`src/rtl/mycpu_io_if.sv`:
```
// CPU I/O-space bus plus the RX (valid/ready in) and TX (valid/ready out) streams of mycpu_io.
// master = CPU/stream side, slave = the I/O block.
interface mycpu_io_if;
  logic [15:0] addr_in;
  logic [15:0] d_in;
  logic        wen_in;
  logic        iom_in;
  logic [15:0] io_out;
  logic [15:0] rx_data_in;
  logic        rx_valid_in;
  logic        rx_ready_out;
  logic [15:0] tx_data_out;
  logic        tx_valid_out;
  logic        tx_ready_in;

  modport master (
    output addr_in, d_in, wen_in, iom_in, rx_data_in, rx_valid_in, tx_ready_in,
    input  io_out, rx_ready_out, tx_data_out, tx_valid_out
  );

  modport slave (
    input  addr_in, d_in, wen_in, iom_in, rx_data_in, rx_valid_in, tx_ready_in,
    output io_out, rx_ready_out, tx_data_out, tx_valid_out
  );
endinterface

```
`src/rtl/mycpu_io.sv`:
```
// Memory-mapped I/O block: RX FIFO, TX holding register, GPO/GPI and a reloadable down-counter,
// decoded from CPU I/O cycles with combinational read data.
module mycpu_io #(
  parameter int unsigned RX_DEPTH = 4,
  parameter logic [11:0] BASE_HI  = 12'h000
) (
  input  logic        clk,
  input  logic        rst,
  mycpu_io_if.slave   bus,
  output logic [15:0] gpo_out,
  input  logic [15:0] gpi_in,
  output logic        tmr_exp_out
);

  localparam int unsigned AW = $clog2(RX_DEPTH);

  logic        sel, wr;
  logic [3:0]  reg_addr;
  logic        rx_pop_req, rx_pop, rx_push, rx_empty, rx_full;
  logic        st_wr, tx_wr, tx_hs, tmr_wr, tmr_fire;
  logic [15:0] status, rx_head;

  logic [15:0] rx_mem_q [RX_DEPTH];
  logic [AW:0] rx_wptr_q, rx_wptr_d, rx_rptr_q, rx_rptr_d;
  logic        rx_under_q, rx_under_d;
  logic [15:0] tx_data_q, tx_data_d;
  logic        tx_valid_q, tx_valid_d;
  logic        tx_drop_q, tx_drop_d;
  logic [15:0] gpo_q, gpo_d;
  logic [15:0] gpi_s1_q, gpi_s2_q;
  logic [15:0] tmr_reload_q, tmr_reload_d, tmr_count_q, tmr_count_d;
  logic        tmr_pulse_q, tmr_exp_q, tmr_exp_d;

  assign sel      = bus.iom_in & (bus.addr_in[15:4] == BASE_HI);
  assign wr       = sel & bus.wen_in;
  assign reg_addr = bus.addr_in[3:0];

  // Extra pointer MSB distinguishes full from empty.
  assign rx_empty = (rx_wptr_q == rx_rptr_q);
  assign rx_full  = (rx_wptr_q[AW] != rx_rptr_q[AW]) &&
                    (rx_wptr_q[AW-1:0] == rx_rptr_q[AW-1:0]);
  assign rx_head  = rx_empty ? 16'h0000 : rx_mem_q[rx_rptr_q[AW-1:0]];

  assign rx_pop_req = wr & (reg_addr == 4'h0);
  assign rx_pop     = rx_pop_req & ~rx_empty;
  assign rx_push    = bus.rx_valid_in & bus.rx_ready_out;
  assign st_wr      = wr & (reg_addr == 4'h1);
  assign tx_wr      = wr & (reg_addr == 4'h2);
  assign tmr_wr     = wr & (reg_addr == 4'h5);
  assign tx_hs      = tx_valid_q & bus.tx_ready_in;
  assign tmr_fire   = (tmr_reload_q != 16'h0000) & (tmr_count_q == 16'h0001) & ~tmr_wr;

  assign status = {10'b0, tx_drop_q, tmr_exp_q, tx_valid_q, rx_under_q, rx_full, rx_empty};

  always_comb begin
    rx_wptr_d    = rx_wptr_q;
    rx_rptr_d    = rx_rptr_q;
    tx_data_d    = tx_data_q;
    tx_valid_d   = tx_valid_q;
    gpo_d        = gpo_q;
    tmr_reload_d = tmr_reload_q;
    tmr_count_d  = tmr_count_q;

    if (rx_push) rx_wptr_d = rx_wptr_q + 1'b1;
    if (rx_pop)  rx_rptr_d = rx_rptr_q + 1'b1;

    // A write while valid (including a handshake-completing cycle) is dropped.
    if (tx_hs) tx_valid_d = 1'b0;
    if (tx_wr && !tx_valid_q) begin
      tx_data_d  = bus.d_in;
      tx_valid_d = 1'b1;
    end

    if (wr && reg_addr == 4'h3) gpo_d = bus.d_in;

    if (tmr_wr) begin
      tmr_reload_d = bus.d_in;
      tmr_count_d  = bus.d_in;
    end else if (tmr_reload_q != 16'h0000) begin
      tmr_count_d = tmr_fire ? tmr_reload_q : tmr_count_q - 16'h0001;
    end

    // Sticky bits: set wins over write-1-to-clear.
    rx_under_d = (rx_pop_req & rx_empty) | (rx_under_q & ~(st_wr & bus.d_in[2]));
    tmr_exp_d  = tmr_fire | (tmr_exp_q & ~(st_wr & bus.d_in[4]));
    tx_drop_d  = (tx_wr & tx_valid_q) | (tx_drop_q & ~(st_wr & bus.d_in[5]));
  end

  always_ff @(posedge clk) begin
    if (rst) begin
      rx_wptr_q    <= '0;
      rx_rptr_q    <= '0;
      rx_under_q   <= 1'b0;
      tx_data_q    <= 16'h0000;
      tx_valid_q   <= 1'b0;
      tx_drop_q    <= 1'b0;
      gpo_q        <= 16'h0000;
      gpi_s1_q     <= 16'h0000;
      gpi_s2_q     <= 16'h0000;
      tmr_reload_q <= 16'h0000;
      tmr_count_q  <= 16'h0000;
      tmr_pulse_q  <= 1'b0;
      tmr_exp_q    <= 1'b0;
    end else begin
      rx_wptr_q    <= rx_wptr_d;
      rx_rptr_q    <= rx_rptr_d;
      rx_under_q   <= rx_under_d;
      tx_data_q    <= tx_data_d;
      tx_valid_q   <= tx_valid_d;
      tx_drop_q    <= tx_drop_d;
      gpo_q        <= gpo_d;
      gpi_s1_q     <= gpi_in;
      gpi_s2_q     <= gpi_s1_q;
      tmr_reload_q <= tmr_reload_d;
      tmr_count_q  <= tmr_count_d;
      tmr_pulse_q  <= tmr_fire;
      tmr_exp_q    <= tmr_exp_d;
    end
  end

  // Storage needs no reset: the pointers alone define which entries are live.
  always_ff @(posedge clk) begin
    if (rx_push) rx_mem_q[rx_wptr_q[AW-1:0]] <= bus.rx_data_in;
  end

  always_comb begin
    bus.io_out = 16'h0000;
    if (sel) begin
      case (reg_addr)
        4'h0:    bus.io_out = rx_head;
        4'h1:    bus.io_out = status;
        4'h2:    bus.io_out = tx_data_q;
        4'h3:    bus.io_out = gpo_q;
        4'h4:    bus.io_out = gpi_s2_q;
        4'h5:    bus.io_out = tmr_count_q;
        default: bus.io_out = 16'h0000;
      endcase
    end
  end

  assign bus.rx_ready_out = ~rx_full & ~rst;
  assign bus.tx_data_out  = tx_data_q;
  assign bus.tx_valid_out = tx_valid_q;
  assign gpo_out          = gpo_q;
  assign tmr_exp_out      = tmr_pulse_q & ~rst;

endmodule

```
`src/flat_wrapper.sv`:
```
// flat-port wrapper written by rule: the top's interface ports become plain ports
module mycpu_io_flat 
#(
  parameter int unsigned RX_DEPTH = 4,
  parameter logic [11:0] BASE_HI  = 12'h000
)
  (clk, rst, gpo_out, gpi_in, tmr_exp_out, bus_addr_in, bus_d_in, bus_wen_in, bus_iom_in, bus_rx_data_in, bus_rx_valid_in, bus_tx_ready_in, bus_io_out, bus_rx_ready_out, bus_tx_data_out, bus_tx_valid_out);
  mycpu_io_if bus_i ();
  input  logic clk;
  input  logic rst;
  output logic [15:0] gpo_out;
  input  logic [15:0] gpi_in;
  output logic tmr_exp_out;
  input wire logic [$bits(bus_i.addr_in)-1:0] bus_addr_in;
  input wire logic [$bits(bus_i.d_in)-1:0] bus_d_in;
  input wire logic [$bits(bus_i.wen_in)-1:0] bus_wen_in;
  input wire logic [$bits(bus_i.iom_in)-1:0] bus_iom_in;
  input wire logic [$bits(bus_i.rx_data_in)-1:0] bus_rx_data_in;
  input wire logic [$bits(bus_i.rx_valid_in)-1:0] bus_rx_valid_in;
  input wire logic [$bits(bus_i.tx_ready_in)-1:0] bus_tx_ready_in;
  output wire logic [$bits(bus_i.io_out)-1:0] bus_io_out;
  output wire logic [$bits(bus_i.rx_ready_out)-1:0] bus_rx_ready_out;
  output wire logic [$bits(bus_i.tx_data_out)-1:0] bus_tx_data_out;
  output wire logic [$bits(bus_i.tx_valid_out)-1:0] bus_tx_valid_out;
  assign bus_i.addr_in = bus_addr_in;
  assign bus_i.d_in = bus_d_in;
  assign bus_i.wen_in = bus_wen_in;
  assign bus_i.iom_in = bus_iom_in;
  assign bus_i.rx_data_in = bus_rx_data_in;
  assign bus_i.rx_valid_in = bus_rx_valid_in;
  assign bus_i.tx_ready_in = bus_tx_ready_in;
  assign bus_io_out = bus_i.io_out;
  assign bus_rx_ready_out = bus_i.rx_ready_out;
  assign bus_tx_data_out = bus_i.tx_data_out;
  assign bus_tx_valid_out = bus_i.tx_valid_out;
  mycpu_io #(.RX_DEPTH(RX_DEPTH), .BASE_HI(BASE_HI)) u_core (.clk(clk), .rst(rst), .bus(bus_i), .gpo_out(gpo_out), .gpi_in(gpi_in), .tmr_exp_out(tmr_exp_out));
endmodule
```
`config.mk`:
```
export PLATFORM = asap7
export DESIGN_NAME = mycpu_io_flat
export DESIGN_NICKNAME = d
export VERILOG_FILES = /design/src/rtl/mycpu_io_if.sv /design/src/rtl/mycpu_io.sv /design/src/flat_wrapper.sv
export SDC_FILE = /design/constraint.sdc
export NUM_CORES = 1
export LEC_CHECK = 0
export BUFFER_PORTS_ARGS = -buffer_cell BUFx2_ASAP7_75t_R
export CORE_UTILIZATION = 40
export CORNER = BC
export CTS_BUF_LIST = BUFx8_ASAP7_75t_R BUFx16f_ASAP7_75t_R
export CTS_CLUSTER_DIAMETER = 30
export CTS_CLUSTER_SIZE = 40
export DETAILED_ROUTE_END_ITERATION = 8
export REMOVE_ABC_BUFFERS = 1
export SLEW_MARGIN = 10
export SYNTH_ARGS = -nofsm -noshare
export SYNTH_HDL_FRONTEND = slang
export SYNTH_SLANG_ARGS = --single-unit
export TNS_END_PERCENT = 20
```
`constraint.sdc`:
```
# times in ps, capacitances in fF
create_clock -name clk -period 580 [get_ports clk]
set_input_delay 29 -clock clk [delete_from_list [all_inputs] [get_ports clk]]
set_output_delay 29 -clock clk [all_outputs]
set_load 0.5 [all_outputs]
```
==> results.py, run 1 <==
metrics = {
    "worst_setup_path": {
        "slowest_delay_ps": 113,
        "cp_slowest_cell": "DFFHQNx2",
        "path_class": "flip-flop to output port",
        "start_kind": "flip-flop",
        "critPathMaxFanout": 64,
        "arrival_ps": 312,
        "cp-end-kind": "output port",
        "path_cells": "OA211x2 > NOR2x1 > OAI21x1 > OA21x2 > BUFx2",
        "worstPathRequired_ps": 551,
    },
    "timing": {
        "setup_tns_ps": 0,
        "rsz0062_at_grt": "no",
        "tightest_slew_ps": 226,
        "fin_worst_skew_ps": 8.31,
        "finalHoldViolCount": 0,
        "finalSetupViolCount": 0,
        "worst_slack_ps": 239,
        "slew_viol_final": 0,
        "fmax_ghz": 2.94,
        "post-route-period-util_pct": 58.7,
        "post-route-min-period_ps": 341,
        "slew_headroom_pct": 29.2,
    },
    "logic_synthesis": {
        "synth_fa_ha_area_share_pct": 0,
        "synthSimpleGateAreaFrac_pct": 22.5,
        "ys_types": 31,
        "synth_xor_area_share_pct": 2.64,
        "synth_cells": 919,
        "synth.cell_area_um2": 122,
        "ys_ff_latch": 173,
        "synth_flop_cell": "DFFHQNx1",
        "yosysTopAreaCell": "DFFHQNx1",
        "synth_compound_area_share_pct": 25.4,
        "yosysTopAreaCellShare_pct": 41.5,
        "synthTopCellsByArea": "DFFHQNx1 (41%), NOR2x1 (7.9%), OA211x2 (7.9%)",
        "synthArstFlopShare_pct": 0,
        "synth_comb_area_leader": "compound AO/OA/AOI/OAI gates",
        "syn_area_per_cell_um2": 0.132,
        "ys_warn_count": 1,
        "seq_area_frac_synth_pct": 41.5,
    },
    "clocking": {
        "cts_hold_repair.buffers": 86,
        "clock_latency_ps": 63,
        "clkTransAtPathRegs_ps": 13,
        "clkSinkCount": 173,
        "cts_setup_buffers": 0,
        "cts_tree": "built",
        "cts_made_buffers": 17,
        "root_buffer": "BUFx8",
        "cts_buffer_depth": 2,
        "cts_resized": 0,
        "h-tree-depth": 4,
    },
    "placed_design": {
        "dp_hpwl_um": 1850,
        "placed_cell_area_um2": 129,
        "portBuffers": 120,
        "place_ws_ps": 246,
        "dp_cells": 1098,
        "gp_congestion": 0.561,
    },
    "power": {
        "clkPwrFrac_pct": 41.6,
        "p_int_w": 0.000937,
        "p_seq_share_pct": 45.1,
        "vdd.ir_drop.worst_v": 0.00338,
        "power_leakage_nw": 89.1,
        "p_switching_w": 0.000318,
        "switching_share_pct": 25.4,
        "p_total_w": 0.00126,
        "p_comb_share_pct": 13.2,
        "p_per_area_nw_per_um2": 8750,
    },
    "floorplan": {
        "rows": 64,
        "ios": 121,
        "die_h_um": 19.4,
        "initial_utilization_pct": 40.5,
        "core_um2": 300,
        "die_width_um": 19.4,
        "die_area_um2": 378,
    },
    "global_routing": {
        "grt_usage_pct": 8.72,
        "grt_pass1_wl_um": 4190,
        "grt_max_degree": 77,
        "overflow": 0,
        "grt_pass1_vias": 7893,
    },
    "drt": {
        "finalWirelength_um": 2730,
        "via_per_inst": 7.16,
        "highest_layer": "M5",
        "dr_wl_m4_um": 221,
        "drtIter0Drc": 179,
        "dr.pass1.iters": 4,
        "wl_per_cell_um": 2.24,
        "antenna_left": 0,
        "via_count": 8739,
        "drcViolationCount": 0,
        "drt-m2-wl_um": 1190,
        "dr_wl_m3_um": 1250,
    },
    "outcome": {
        "run_status": "finished clean",
    },
    "layout": {
        "layout-drive-gt1-share_pct": 40.3,
        "antenna_cells": 0,
        "mostFrequentLayoutCells": "BUFx2 (211), DFFHQNx1 (172), NOR2x1 (110), INVx1 (98), NAND2x1 (83)",
        "areaGrowthSynthToFinish_pct": 17.9,
        "layout_commonest_cell": "BUFx2",
        "fin_area_um2": 143,
        "final_cells": 1221,
        "nets": 1150,
        "fill_cells": 1556,
    },
    "flow_run": {
        "drv_cap": 0,
    },
    "hold_path": {
        "hp-class": "input port to flip-flop",
    },
}
-- worst max-delay path, delay by kind of cell, from the launching register on --
| family | cells | cell delay [ps] |
|---|---|---|
| AND/OR/NAND/NOR | 1 | 11 |
| flip-flops | 1 | 113 |
| AO/OA/AOI/OAI | 3 | 86 |
| buffers and inverters | 1 | 13 |
-- power by group through the flow --
stage,Combinational (W),Clock (W),Sequential (W)
floorplan,0.000123,0,0.000578
global placement,0.000152,0,0.000581
detailed placement,0.000153,0,0.000580
CTS,0.000166,0.000527,0.000567
global route,0.000175,0.000542,0.000569
finish,0.000166,0.000522,0.000567
-- path summary, 6_finish.rpt --
check,start,end,slack [ps],cells after the start
worst min-delay path,gpi_in[5],u_core.gpi_s1_q[5],2,4
worst max-delay path,flip-flop,bus_io_out[15],239,5
worst max register to register,u_core.rx_rptr_q[0],u_core.rx_wptr_q[2],284,5
worst min register to register,u_core.gpi_s1_q[15],u_core.gpi_s2_q[15],31,1
-- metrics by stage --
step | util, % | hold slack [ps]
final | 47.7 | 1.58
after global routing | 47.7 | 0.204
after CTS | 47.6 | 1.18
after detailed placement | 42.9 | 33.1
after global placement | 42.9 | 33.0
after floorplan | - | 23.7
-- cell families after synthesis --
family / after synthesis
buffers and inverters: 168
AOI/OAI and AO/OA: 257
DFF: 173
xor gates and xnor gates: 20
and+or+nand+nor: 301
-- synthesized netlist by cell type (16+ instances only) --
cell type and n:
AND2x2 24, AND3x1 18, AND4x1 16, AO21x1 68, BUFx2 52, BUFx3 18, DFFHQNx1 173, INVx1 96
NAND2x1 83, NOR2x1 110, OA211x2 82, OA21x2 31, OA222x2 16, OA31x2 17, OAI21x1 18, OAI22x1 16
OR4x1 25
-- metal layers --
metal  vias to the layer above  track usage [%]
M5                           0             1.94
M4                          64             2.75
M2                        4728             21.6
M7                           -                0
M1                        3489                -
M6                           0                0
M3                         458             16.3
-- registers in the layout, indices dropped and copies added (netlist names), 3 cells and up, named ones only --
| register | cells |
|---|---|
| u_core.rx_mem_q | 64 |
| u_core.bus.tx_data_out | 16 |
| u_core.gpi_s1_q | 16 |
| u_core.gpi_s2_q | 16 |
| u_core.gpo_out | 16 |
| u_core.tmr_count_q | 16 |
| u_core.tmr_reload_q | 16 |
| u_core.rx_rptr_q | 3 |
| u_core.rx_wptr_q | 3 |
-- cell type report --
type	count	area, um2	share of cell area, %
Clock buffer	19	5.95	4.15
Clock inverter	13	2.06	1.43
Inverter	97	4.26	2.97
Multi-Input combinational cell	578	61.5	42.8
Sequential cell	173	50.5	35.2
Tap cell	128	3.73	2.60
Timing Repair Buffer	213	15.6	10.8
Power figures use the tool's default switching activity.
==> inputs of run 2 (changes only) <==
==> constraint.sdc (replaced) <==
# times in ps, capacitances in fF
create_clock -name clk -period 315 [get_ports clk]
set_input_delay 15.75 -clock clk [delete_from_list [all_inputs] [get_ports clk]]
set_output_delay 15.75 -clock clk [all_outputs]
set_load 0.5 [all_outputs]
==> results.py, run 2 (synthesis gave the netlist of run 1 again) <==
metrics = {
    "outcome": {
        "run_status": "finished clean",
    },
    "global_routing": {
        "grt_usage_pct": 9.06,
        "grt_pass1_vias": 8310,
        "overflow": 0,
        "grt_max_degree": 77,
        "grt_pass1_wl_um": 4350,
    },
    "clocking": {
        "cts_buffer_depth": 2,
        "clock_latency_ps": 60,
        "clkTransAtPathRegs_ps": 11,
        "cts_resized": 0,
        "h-tree-depth": 4,
        "cts_made_buffers": 17,
        "root_buffer": "BUFx8",
        "cts_tree": "built",
        "clkSinkCount": 173,
    },
    "drt": {
        "drtIter0Drc": 202,
        "antenna_left": 0,
        "drcViolationCount": 0,
        "via_count": 9165,
        "wl_per_cell_um": 2.19,
        "via_per_inst": 7.07,
        "dr.pass1.iters": 3,
        "finalWirelength_um": 2840,
    },
    "layout": {
        "multi_input_area_um2": 61.5,
        "fill_cells": 1585,
        "final_cells": 1296,
        "largest_register_ffs": 64,
        "layout_commonest_cell": "BUFx2",
        "antenna_cells": 0,
        "seqCellArea_um2": 50.5,
        "mostFrequentLayoutCells": "BUFx2 (273), DFFHQNx1 (172), NOR2x1 (110), INVx1 (96), NAND2x1 (83)",
        "areaGrowthSynthToFinish_pct": 22.3,
        "nets": 1226,
        "layout-drive-gt1-share_pct": 44.3,
        "fin_util_pct": 49.5,
    },
    "floorplan": {
        "rows": 64,
        "die_h_um": 19.4,
        "ios": 121,
        "core_um2": 300,
        "initial_utilization_pct": 40.5,
        "die_width_um": 19.4,
        "die_area_um2": 378,
    },
    "timing": {
        "rsz0062_at_grt": "no",
        "worst_slack_ps": 32.3,
        "post-route-period-util_pct": 89.7,
        "finalHoldViolCount": 0,
        "tightest_slew_ps": 178,
        "post-route-min-period_ps": 283,
        "fin_worst_skew_ps": 6.08,
        "fmax_ghz": 3.54,
        "slew_viol_final": 0,
        "slew_headroom_pct": 44.3,
        "finalSetupViolCount": 0,
    },
    "worst_setup_path": {
        "arrival_ps": 267,
        "critPathMaxFanout": 28,
        "worstPathRequired_ps": 299,
        "start_kind": "flip-flop",
        "slowest_delay_ps": 72,
        "cp_slowest_cell": "DFFHQNx2",
        "path_class": "flip-flop to output port",
        "cp-end-kind": "output port",
        "critPathBufInv": 2,
        "path_cells": "BUFx6f > NAND2x1 > OA211x2 > NOR2x1 > OAI21x1 > OA21x2 > BUFx2",
        "crit_family": "flip-flops",
    },
    "placed_design": {
        "portBuffers": 120,
        "dp_hpwl_um": 1900,
        "gp_congestion": 0.570,
        "place_ws_ps": 68.3,
        "dp_cells": 1112,
    },
    "power": {
        "power_leakage_nw": 94.5,
        "vdd.ir_drop.worst_v": 0.00673,
        "p_per_area_nw_per_um2": 15800,
    },
    "flow_run": {
        "drv_cap": 0,
    },
    "hold_path": {
        "hp-class": "input port to flip-flop",
    },
}
-- run 2: changes by cell type in the layout (fill, tap and decap cells not counted), moves of 2 or more --
cell	previous run	this run
BUFx2	211	273
BUFx3	2	13
BUFx6f	0	3
CKINVDCx5p33	3	0
INVx5	5	2
BUFx8	1	3
INVx1	98	96
INVx2	1	3
INVx6	0	2
-- run 2: metrics by stage --
| step | hold WS [ps] | setup TNS [ps] | total power, W | instance area [um2] |
|---|---|---|---|---|
| 3_3_place_gp | 29.5 | 0 | 0.00135 | 130 |
| 2_1_floorplan | 10.5 | -22.2 | 0.00129 | 116 |
| 3_5_place_dp | 29.5 | 0 | 0.00135 | 130 |
| 4_1_cts | 0.230 | 0 | 0.00236 | 149 |
| 6_report | 2.50 | 0 | 0.00236 | 149 |
| 5_1_grt | 0.216 | 0 | 0.00241 | 149 |
-- run 2: final cells by class --
type	count	area share (%)
timing repair buffer	289	14.4
inverter	97	2.86
clock buffer	21	4.23
sequential	173	33.9
clock inverter	10	0.754
tap	128	2.51
multi-input combinational	578	41.3
-- run 2: path summary, 6_finish.rpt --
| check | start | to | slack, ps | cells past startpoint |
|---|---|---|---|---|
| setup / recovery | flip-flop | bus_io_out[2] | 32 | 7 |
| hold / removal | gpi_in[0] | u_core.gpi_s1_q[0] | 3 | 5 |
| setup reg to reg | u_core.rx_rptr_q[0] | u_core.rx_mem_q[1][13] | 66 | 7 |
| hold reg to reg | u_core.gpi_s1_q[2] | u_core.gpi_s2_q[2] | 30 | 1 |
-- run 2: metal layers --
layer  share of wire, %  routed length, um  vias up  global-route usage (%)
M7                    0                  0        -                       0
M6                 0.18                  5        0                       0
M5                  2.4                 69        2                    2.16
M4                  7.9                224       71                    2.32
M3                   45               1280      444                    16.9
M2                   44               1260     5008                    22.8
M1                    -                  -     3640                       -
-- run 2: timing repair --
item / 4_1_cts / 5_1_grt
hold endpoints to repair: 149 / 1
setup buffers: 0 / 0
hold buffers: 152 / 1
-- run 2: report_power, final --
group	internal [W]	switching, W	total, W
logic	0.000204	0.000138	0.000342
registers	0.000977	0.0000672	0.00104
clock network	0.000589	0.000381	0.000969
total	0.00177	0.000586	0.00236
-- run 2: worst min-delay path: stages --
cell	delay [ps]
BUFx2	10
BUFx2	12
BUFx2	12
AND2x2	12
BUFx2	12
